## src/rtl/ram32x3_reader.sv

```systemverilog
// -----------------------------------------------------------------------------
// ram32x3_reader
//
// Scans a 32 x 3-bit synchronous RAM from address 0 up to LAST_ADDR and
// presents each word, together with its address, on a valid/ready output.
// Each word takes three phases. ISSUE drives the address. WAIT covers the RAM
// read latency. HOLD presents the captured word until the consumer accepts it.
// With loop=1 the scan wraps to address 0 after LAST_ADDR and runs until stop.
// A scan that ends without wrapping emits a one-cycle done pulse.
//
// Parameters
//   RD_LATENCY  cycles from rd_addr presented to rd_data valid (1 or 2)
//   LAST_ADDR   final address of a scan (0..31)
//
// Ports
//   clock      single clock, all logic on posedge
//   reset_n    asynchronous active-low reset
//   start      begin a scan (sampled only while idle)
//   loop       wrap to 0 after LAST_ADDR (sampled at the last-address beat)
//   stop       abort the scan and return to idle
//   rd_addr    RAM read address
//   rd_data    RAM read data
//   out_addr   address of the word on out_data
//   out_data   captured RAM word
//   out_valid  out_addr/out_data valid (registered)
//   out_ready  consumer accepts the word when out_valid && out_ready
//   busy       high whenever not idle
//   done       one-cycle pulse when a non-looping scan completes
// -----------------------------------------------------------------------------
module ram32x3_reader #(
    parameter int RD_LATENCY = 1,
    parameter int LAST_ADDR  = 31
) (
    input  logic       clock,
    input  logic       reset_n,
    input  logic       start,
    input  logic       loop,
    input  logic       stop,
    output logic [4:0] rd_addr,
    input  logic [2:0] rd_data,
    output logic [4:0] out_addr,
    output logic [2:0] out_data,
    output logic       out_valid,
    input  logic       out_ready,
    output logic       busy,
    output logic       done
);

    typedef enum logic [2:0] {
        ST_IDLE,
        ST_ISSUE,
        ST_WAIT,
        ST_HOLD,
        ST_FIN
    } state_t;

    localparam logic [4:0] LAST      = 5'(LAST_ADDR);
    localparam logic [1:0] WAIT_LAST = 2'(RD_LATENCY - 1);

    state_t     state_q,     state_d;
    logic [4:0] cnt_q,       cnt_d;
    logic [1:0] wait_q,      wait_d;
    logic [4:0] rd_addr_q,   rd_addr_d;
    logic [4:0] out_addr_q,  out_addr_d;
    logic [2:0] out_data_q,  out_data_d;
    logic       out_valid_q, out_valid_d;
    logic       done_q,      done_d;

    logic       handshake;

    // out_valid is a flop, so the handshake never feeds out_ready back
    // combinationally into out_valid.
    assign handshake = out_valid_q & out_ready;

    always_comb begin
        // NOTE: every signal assigned here gets a default first, so no path
        // leaves it unassigned and no latch is inferred.
        state_d    = state_q;
        cnt_d      = cnt_q;
        wait_d     = wait_q;
        out_addr_d = out_addr_q;
        out_data_d = out_data_q;

        unique case (state_q)
            ST_IDLE: begin
                // start together with stop leaves the block idle.
                if (start && !stop) begin
                    state_d = ST_ISSUE;
                    cnt_d   = '0;
                end
            end
            ST_ISSUE: begin
                state_d = ST_WAIT;
                wait_d  = '0;
            end
            ST_WAIT: begin
                // rd_data belongs to rd_addr in the last WAIT cycle.
                if (wait_q == WAIT_LAST) begin
                    out_data_d = rd_data;
                    out_addr_d = cnt_q;
                    wait_d     = '0;
                    state_d    = ST_HOLD;
                end else begin
                    wait_d = wait_q + 2'd1;
                end
            end
            ST_HOLD: begin
                if (handshake) begin
                    if (cnt_q < LAST) begin
                        cnt_d   = cnt_q + 5'd1;
                        state_d = ST_ISSUE;
                    end else if (loop) begin
                        cnt_d   = '0;
                        state_d = ST_ISSUE;
                    end else begin
                        state_d = ST_FIN;
                    end
                end
            end
            ST_FIN: begin
                state_d = ST_IDLE;
            end
            default: begin
                state_d = ST_IDLE;
            end
        endcase

        // stop beats every other transition. A word that is accepted in the
        // same cycle still counts as delivered, but the scan ends here.
        if (stop && (state_q != ST_IDLE)) begin
            state_d = ST_IDLE;
            wait_d  = '0;
        end

        // The address register loads only on entry to ISSUE. It stays fixed
        // through WAIT and keeps its last value after that.
        rd_addr_d   = (state_d == ST_ISSUE) ? cnt_d : rd_addr_q;
        out_valid_d = (state_d == ST_HOLD);
        done_d      = (state_d == ST_FIN);
    end

    // NOTE: sequential state is updated only with non-blocking assignments,
    // so every flop samples the pre-edge values of the others.
    always_ff @(posedge clock or negedge reset_n) begin
        if (!reset_n) begin
            state_q     <= ST_IDLE;
            cnt_q       <= '0;
            wait_q      <= '0;
            rd_addr_q   <= '0;
            out_addr_q  <= '0;
            out_data_q  <= '0;
            out_valid_q <= 1'b0;
            done_q      <= 1'b0;
        end else begin
            state_q     <= state_d;
            cnt_q       <= cnt_d;
            wait_q      <= wait_d;
            rd_addr_q   <= rd_addr_d;
            out_addr_q  <= out_addr_d;
            out_data_q  <= out_data_d;
            out_valid_q <= out_valid_d;
            done_q      <= done_d;
        end
    end

    assign rd_addr   = rd_addr_q;
    assign out_addr  = out_addr_q;
    assign out_data  = out_data_q;
    assign out_valid = out_valid_q;
    assign done      = done_q;
    assign busy      = (state_q != ST_IDLE);

endmodule

```

## config.mk

```make
export PLATFORM = asap7
export DESIGN_NAME = ram32x3_reader
export DESIGN_NICKNAME = d
export VERILOG_FILES = /design/src/rtl/ram32x3_reader.sv
export SDC_FILE = /design/constraint.sdc
export NUM_CORES = 1
export LEC_CHECK = 0
export ABC_AREA = 1
export BUFFER_PORTS_ARGS = -buffer_cell BUFx2_ASAP7_75t_R
export CORE_ASPECT_RATIO = 0.9
export CORE_UTILIZATION = 55
export CORNER = TC
export DETAILED_ROUTE_END_ITERATION = 8
export PLACE_DENSITY = 0.9
export SYNTH_ARGS = -nofsm -noshare
export SYNTH_HDL_FRONTEND = slang
export SYNTH_SLANG_ARGS = --single-unit
```

## constraint.sdc

```tcl
# times in ps, capacitances in fF
create_clock -name clock -period 420 [get_ports clock]
set_input_delay 21 -clock clock [delete_from_list [all_inputs] [get_ports clock]]
set_output_delay 21 -clock clock [all_outputs]
set_load 2 [all_outputs]
```

==> impl_metrics.tcl, run 1 <==
set metrics [dict create \
    intPower_mw 0.113 \
    pwr-share-seq_pct 35.4 \
    ys_async_sr_fraction_pct 100 \
    worst_path_largest_cell_delay_ps 96 \
    area_growth_pct 22.9 \
    grt_setup_unrepaired "false" \
    worstPathRequired_ps 453 \
    cts_buffer_depth 2 \
    start_util_pct 58.8 \
    drv_cap 0 \
    die_area_um2 64.3 \
    synth_seq_cells 24 \
    yosysTopAreaCell "DFFASRHQNx1" \
    max-vdd-ir-drop_v 0.00236 \
    drtPass1Iterations 2 \
    synth_top_cells_by_area "DFFASRHQNx1 46%, OAI21x1 8.8%, NOR2x1 7.0%" \
    netSwitchingFraction_pct 48.4 \
    fin_crit_sh_pct 71.1 \
    max_slew.worst_pin.slew_ps 102 \
    vias 1363 \
    setup_viol 0 \
    tns_ps 0 \
    drt_iter0_drc 17 \
    place_hpwl_um 287 \
    n_antenna_cell 0 \
    critical_path_class "reg2reg" \
    p_sw_mw 0.105 \
    seqCellArea_um2 9.10 \
    slew_viol_final 0 \
    worstPathArrival_ps 332 \
    cp-end-kind "flip-flop" \
    finalHoldWorstSlack_ps 7.82 \
    cts_resized 0 \
    grt_pass1_wl_um 625 \
    fp-row-count 20 \
    cts_buffers 3 \
    clockRootBuffer "BUFx2" \
    path_cells "NAND2x2, NOR2x2, NAND2x2, NAND2x1, OAI21x1, OAI21x1, OAI21x1" \
    critPathLaunchType "flip-flop" \
    outcome "finished, final reports clean" \
    period_needed_ps 299 \
    power_leakage_nw 16.8 \
    synth_area_um2 19.9 \
    clkLatencyLatePin_ps 52 \
    grt_usage_pct 7.94 \
    viasPerCell 5.63 \
    fillers 182 \
    cp_top_family "simple AND/OR/NAND/NOR gates" \
    hold_path_class "in2async" \
    synth_common_cells "31 x INVx1, 24 x DFFASRHQNx1, 16 x NOR2x1" \
    die_w_um 8.34 \
    drt_wl_total_um 360 \
    multi_input_area_um2 9.11 \
    core_area_um2 33.8 \
    p_per_area_nw_per_um2 8910 \
    clk_pin_slew_worst_paths_ps 42 \
    syn-instance-count 146 \
    clock_sinks 24 \
    yosysUniqueCellTypes 24 \
    grt_pass1_vias 1403 \
    routabilityCongestion 0.496 \
    nNetsFinal 212 \
    fp.dieH_um 7.71 \
    slowest_stage "DFFASRHQNx1" \
    fmax_mhz 3350 \
    io_pins 25 \
    cts_max_level 1 \
    cts_setup_buffers 0 \
    max_slew_margin_pct 68.0 \
    grt-ovfl-total 0 \
    cts_tree "built" \
    seq_area_frac_synth_pct 45.7 \
    wire_per_inst_um 1.49 \
    yosys_warnings 1 \
    power.share.clock_pct 13.9 \
    avgSynthCellArea_um2 0.136 \
    ant_nets 0 \
    finalHoldViolCount 0 \
    p_comb_share_pct 50.7 \
    skew_ps 4.81 \
    synthMostInstantiatedCell "INVx1" \
    synth_top_cell_area_share_pct 45.7 \
    grt_max_degree 25 \
    crit_buf_inv 0 \
    synth_flop_cell "DFFASRHQNx1" \
    port_buffers 24 \
    timing.critical_path.mode_cell "OAI21x1" \
    drive_gt1_share_pct 26.2 \
    path_max_fanout 15 \
    route.detailed.drc 0 \
]
==> layout by cell type, fill, tap and decap left out, drive strengths merged, types with 2 or more instances in the layout <==
cell type,n
BUF,34
INV,34
DFFASRHQN,24
TIEHI,24
NOR2,19
NAND2,16
OAI21,15
AOI21,8
AO21,8
AND2,5
AND3,4
OA21,2
AOI22,2
OAI22,2
==> layout make-up <==
class                   count  share of cell area (%)
multi-input cells          86                    37.2
flip-flops and latches     24                    37.2
repair buffers             31                    9.24
inverters                  33                    6.08
well taps                  40                    4.77
tie cells                  24                    4.29
clock buffers               3                   0.894
clock inverters             1                   0.298
==> repair_timing <==
item | 4_1_cts | 5_1_grt
endpoints found under the setup margin | 0 | 0
hold buffers | 7 | 0
hold endpoints to repair | 31 | 0
==> worst reg2reg max path: stages, from the launching register on <==
cell and delay (ps):
DFFASRHQNx1 96, NAND2x2 31, NOR2x2 23, NAND2x2 43, NAND2x1 19, OAI21x1 37, OAI21x1 21, OAI21x1 11
==> sequential cells by signal (all words and copies together), names as in the netlist <==
name	flops
cnt_q	5
done	1
out_addr	5
out_data	3
out_valid	1
rd_addr	5
state_q	2
wait_q	2
==> worst paths after layout <==
kind,slack [ps],cells after the start,endpoint,from
max in group asynchronous,385,3,out_addr[1]$_DFFE_PN0P_,reset_n
min in group clock,9,4,done$_DFF_PN0_,stop
setup reg to reg,121,7,rd_addr[1]$_DFFE_PN0P_,done$_DFF_PN0_
hold reg to reg,64,1,wait_q[0]$_DFFE_PN0P_,wait_q[0]$_DFFE_PN0P_
hold / removal,8,3,wait_q[0]$_DFFE_PN0P_,reset_n
setup / recovery,121,7,rd_addr[1]$_DFFE_PN0P_,done$_DFF_PN0_
==> power groups by stage <==
stage               registers [mW]  clock network (mW)  logic (mW)
finish                      0.0773              0.0303       0.111
global route                0.0782              0.0319       0.116
CTS                         0.0774              0.0302       0.111
detailed placement          0.0794                   0       0.110
global placement            0.0791                   0       0.106
floorplan                   0.0785                   0      0.0840
==> through the flow <==
step | total power, mW | util, % | instance area [µm²] | cells | setup slack [ps]
after global placement | 0.186 | 70.0 | 23.7 | 231 | 137
after floorplan | 0.162 | - | 20.9 | 169 | 162
final | 0.218 | 72.3 | 24.5 | 242 | 121
after global routing | 0.226 | 72.3 | 24.5 | 242 | 115
after detailed placement | 0.189 | 70.0 | 23.7 | 231 | 127
after CTS | 0.219 | 72.3 | 24.5 | 242 | 125
==> logic make-up after synthesis <==
| kind of cell | count (synthesis) | share of synthesized area (%) |
|---|---|---|
| AO/OA/AOI/OAI | 37 | 21.0 |
| XOR/XNOR | 2 | 1.61 |
| buffers and inverters | 35 | 8.28 |
| flip-flops | 24 | 45.7 |
| other | 1 | 0.220 |
| AND/OR/NAND/NOR | 47 | 23.2 |
==> per-layer routing <==
layer / routed length [µm] / up-vias / share of wire, % / GRT usage [%]
M1: - / 539 / - / -
M2: 121 / 751 / 34 / 15.1
M3: 197 / 58 / 55 / 17.7
M4: 25 / 15 / 6.9 / 2.42
M5: 15 / 0 / 4.2 / 3.50
M6: 0 / 0 / 0 / 0
M7: 0 / - / 0 / 0
Power figures use the tool's default switching activity.
==> inputs of run 2 (changes only) <==
clock period = 290 ps   (was 420 ps; I/O delays follow)
==> impl_metrics.tcl, run 2 (synthesis results as in run 1) <==
set metrics [dict create \
    slowest_stage "DFFASRHQNx1" \
    path_cells "NAND2x1, NOR2x2, NAND2x1, NAND2x1, OAI21x1, OAI21x1, OAI21x1" \
    dr_wl_m4_um 37 \
    grt_usage_pct 7.12 \
    worstPathArrival_ps 306 \
    max-vdd-ir-drop_v 0.00346 \
    drive_gt1_share_pct 28.4 \
    route.detailed.drc 0 \
    outcome "finished, final reports clean" \
    grt_pass1_vias 1349 \
    cp-endpoint "rd_addr[0]$_DFFE_PN0P_" \
    p_comb_share_pct 51.8 \
    reg2reg_from "state_q[1]$_DFF_PN0_" \
    vias 1407 \
    drtPass1Iterations 2 \
    hold_path_class "in2async" \
    tns_ps 0 \
    cts_tree "built" \
    die_w_um 8.34 \
    setup_viol 0 \
    power_mw 0.321 \
    power.share.clock_pct 13.3 \
    grt_max_degree 25 \
    critPathLaunchType "flip-flop" \
    cts_buffer_depth 2 \
    area_growth_pct 25.6 \
    cts_max_level 1 \
    nNetsFinal 218 \
    power_leakage_nw 17.8 \
    start_util_pct 58.8 \
    fp.dieH_um 7.71 \
    pwr-share-seq_pct 34.9 \
    cts_buffers 3 \
    p_per_area_nw_per_um2 12800 \
    period_needed_ps 274 \
    worstPathRequired_ps 322 \
    cp-end-kind "flip-flop" \
    io_pins 25 \
    final_common_cell "BUFx2" \
    finalHoldViolCount 0 \
    m2_length_um 118 \
    critical_path_class "reg2reg" \
    drv_cap 0 \
    max_slew.worst_pin.slew_ps 102 \
    clockRootBuffer "BUFx2" \
    fp-row-count 20 \
    place_hpwl_um 276 \
    slew_viol_final 0 \
    core_area_um2 33.8 \
    fmax_mhz 3650 \
    clkLatencyLatePin_ps 50 \
    p_sw_mw 0.152 \
    r2r_setup_slack_ps 16 \
    r2r-end "rd_addr[0]$_DFFE_PN0P_" \
    routabilityCongestion 0.488 \
    multi_input_area_um2 9.11 \
    drt_iter0_drc 25 \
    skew_ps 4.86 \
    seqCellArea_um2 9.10 \
    worst_path_largest_cell_delay_ps 91 \
    fin_crit_sh_pct 94.5 \
    grt_pass1_wl_um 592 \
    path_max_fanout 6 \
    ant_nets 0 \
    die_area_um2 64.3 \
    fillers 183 \
    max_slew_margin_pct 68.2 \
    m3_length_um 174 \
    viasPerCell 5.67 \
    r2r_cells 7 \
    grt_setup_unrepaired "false" \
    wire_per_inst_um 1.38 \
    netSwitchingFraction_pct 47.3 \
    clock_sinks 24 \
    mostFrequentLayoutCells "34 x BUFx2, 31 x INVx1, 24 x DFFASRHQNx1, 24 x TIEHIx1, 16 x NOR2x1" \
    port_buffers 24 \
    crit_start "state_q[1]$_DFF_PN0_" \
    clk_pin_slew_worst_paths_ps 42 \
    drt_wl_total_um 341 \
    intPower_mw 0.169 \
    n_antenna_cell 0 \
    grt-ovfl-total 0 \
]
-- run 2: stage by stage --
| step | hold slack, ps | setup WS (ps) | cell area, µm² | utilization (%) | cells |
|---|---|---|---|---|---|
| floorplan | -6.66 | 32.0 | 20.9 | - | 169 |
| global placement | 34.1 | 27.1 | 24.2 | 71.5 | 237 |
| detailed placement | 34.6 | 20.5 | 24.2 | 71.5 | 237 |
| CTS | 3.71 | 16.6 | 25.0 | 73.9 | 248 |
| global route | 4.82 | 10.7 | 25.0 | 73.9 | 248 |
| finish | 3.07 | 15.8 | 25.0 | 73.9 | 248 |
-- run 2: repair_timing --
action	4_1_cts	5_1_grt
setup buffers	0	0
hold buffers	7	0
resized for setup	0	0
hold endpoints to repair	31	0
setup endpoints to repair	0	0
-- run 2: worst max-delay path: cells and delay by family (launching register included) --
kind               cells  cell delay [ps]
DFF                    1               91
AOI/OAI and AO/OA      3               68
and+or+nand+nor        4               94
-- run 2: worst min-delay path by stage --
| stage | slack (ps) | depth (start not counted) | startpoint | to |
|---|---|---|---|---|
| floorplan | -7 | 0 | reset_n | cnt_q[0]$_DFF_PN0_ |
| global placement | 34 | 1 | reset_n | wait_q[0]$_DFFE_PN0P_ |
| detailed placement | 35 | 1 | reset_n | wait_q[1]$_DFFE_PN0P_ |
| CTS | 4 | 3 | reset_n | wait_q[1]$_DFFE_PN0P_ |
| global route | 5 | 3 | reset_n | wait_q[1]$_DFFE_PN0P_ |
| finish | 3 | 3 | reset_n | wait_q[1]$_DFFE_PN0P_ |
-- run 2: power groups by stage --
stage	clock, mW	combinational, mW	sequential (mW)
2_1_floorplan	0	0.122	0.114
3_3_place_gp	0	0.162	0.114
3_5_place_dp	0	0.164	0.115
4_1_cts	0.0430	0.167	0.112
5_1_grt	0.0449	0.175	0.113
6_report	0.0426	0.166	0.112
-- run 2: layout make-up --
class	count	share of cell area, %
Tie cell	24	4.20
Clock inverter	1	0.292
Multi-Input combinational cell	86	36.5
Sequential cell	24	36.4
Inverter	33	5.95
Tap cell	40	4.67
Timing Repair Buffer	37	11.1
Clock buffer	3	0.875
-- run 2: layer usage --
| layer | part of all wire, % | track usage, % |
|---|---|---|
| M3 | 51 | 15.0 |
| M2 | 35 | 15.7 |
| M7 | 0 | 0 |
| M6 | 0 | 0 |
| M5 | 2.9 | 1.85 |
| M4 | 11 | 2.16 |
==> inputs of run 3 (changes only) <==
CORE_MARGIN = 2   (was not set)
==> impl_metrics.tcl, run 3 (synthesis results as in run 1) <==
set metrics [dict create \
    outcome "finished, final reports clean" \
    cts_buffers 3 \
    drt_wl_total_um 380 \
    clockRootBuffer "BUFx2" \
    place_area_um2 24.2 \
    worst_path_largest_cell_delay_ps 92 \
    fp.dieH_um 9.71 \
    grt_usage_pct 4.72 \
    max_slew.worst_pin.slew_ps 106 \
    grt_setup_unrepaired "false" \
    port_buffers 24 \
    post-place-ws_ps 19.3 \
    setup_ws_ps 13.8 \
    route.detailed.drc 0 \
    worstPathArrival_ps 308 \
    fmax_mhz 3620 \
    cts_tree "built" \
    setup_viol 0 \
    finalHoldViolCount 0 \
    critPathLaunchType "flip-flop" \
    drtPass1Iterations 3 \
    grt_pass1_vias 1334 \
    area_growth_pct 26.1 \
    crit_buf_inv 0 \
    grt_max_degree 25 \
    clk_pin_slew_worst_paths_ps 42 \
    cp-end-kind "flip-flop" \
    r2r_cells 7 \
    critical_path_class "reg2reg" \
    cts_setup_buffers 0 \
    power_mw 0.331 \
    reg2reg_from "state_q[1]$_DFF_PN0_" \
    tns_ps 0 \
    crit_cells 7 \
    drv_cap 0 \
    r2r-end "rd_addr[0]$_DFFE_PN0P_" \
    cp-endpoint "rd_addr[0]$_DFFE_PN0P_" \
    cts_buffer_depth 2 \
    viasPerCell 5.54 \
    crit_start "state_q[1]$_DFF_PN0_" \
    hold_path_class "in2async" \
    path_cells "NAND2x1, NOR2x2, NAND2x1, NAND2x1, OAI21x1, OAI21x1, OAI21x1" \
    fin_crit_sh_pct 95.2 \
    drive_gt1_share_pct 28.4 \
    slowest_stage "DFFASRHQNx1" \
    n_antenna_cell 0 \
    die_w_um 10.3 \
    nNetsFinal 218 \
    skew_ps 5.73 \
    grt-ovfl-total 0 \
    cts_resized 0 \
    mostFrequentLayoutCells "34 x BUFx2, 31 x INVx1, 24 x DFFASRHQNx1, 24 x TIEHIx1, 16 x NOR2x1" \
    fp-row-count 20 \
    die_area_um2 100 \
    clkLatencyLatePin_ps 50 \
    max-vdd-ir-drop_v 0.00300 \
    finalInstanceArea_um2 25.1 \
    period_needed_ps 276 \
    clock_sinks 24 \
    final_common_cell "BUFx2" \
    cts-hold-fix-buffers 7 \
    ant_nets 0 \
    cp_top_family "simple AND/OR/NAND/NOR gates" \
    cts_max_level 1 \
    wire_per_inst_um 1.53 \
    start_util_pct 58.8 \
    core_area_um2 33.8 \
    drt_iter0_drc 37 \
    vias 1375 \
    slew_viol_final 0 \
    routabilityCongestion 0.536 \
    p_per_area_nw_per_um2 13200 \
    path_max_fanout 6 \
    io_pins 25 \
    power_leakage_nw 17.9 \
    r2r_setup_slack_ps 14 \
    grt_pass1_wl_um 632 \
    max_slew_margin_pct 66.7 \
    worstPathRequired_ps 321 \
    place_hpwl_um 311 \
]
[run 3: stage by stage]
step           hold WS, ps  utilization (%)  cells
4_1_cts               3.67             74.2    248
2_1_floorplan        -6.66                -    169
3_5_place_dp          35.2             71.5    237
6_report             0.611             74.2    248
3_3_place_gp          33.8             71.5    237
5_1_grt              0.399             74.2    248
[run 3: cell type report]
| class | count | area (µm²) |
|---|---|---|
| clock buffer | 4 | 0.394 |
| fill | 193 | 8.73 |
| inverter | 33 | 1.49 |
| multi-input combinational | 86 | 9.11 |
| sequential | 24 | 9.10 |
| tap | 40 | 1.17 |
| tie | 24 | 1.05 |
| timing repair buffer | 37 | 2.78 |
[run 3: worst min path at each step]
stage | from | endpoint | slack, ps
CTS | stop | done$_DFF_PN0_ | 4
global placement | reset_n | wait_q[0]$_DFFE_PN0P_ | 34
finish | reset_n | wait_q[0]$_DFFE_PN0P_ | 0.6
floorplan | reset_n | cnt_q[0]$_DFF_PN0_ | -7
global route | reset_n | wait_q[1]$_DFFE_PN0P_ | 0.4
detailed placement | reset_n | wait_q[0]$_DFFE_PN0P_ | 35
[run 3: routing by layer]
metal	global-route usage (%)	part of all wire [%]	vias to the layer above	wire, µm
M7	0	0	-	0
M1	-	-	551	-
M4	1.89	7.6	16	29
M5	1.05	2.1	0	8
M3	9.87	52	66	199
M2	10.0	37	742	142
M6	0	0	0	0
[run 3: worst reg2reg max path, stage delays in order, from the launching register on]
cell and delay, ps:
DFFASRHQNx1 92, NAND2x1 40, NOR2x2 21, NAND2x1 23, NAND2x1 14, OAI21x1 37
OAI21x1 22, OAI21x1 10
[run 3: where the power goes]
group | switching, mW | internal (mW) | total [mW]
clock network | 0.0293 | 0.0223 | 0.0516
registers | 0.0140 | 0.0983 | 0.112
logic | 0.108 | 0.0585 | 0.167
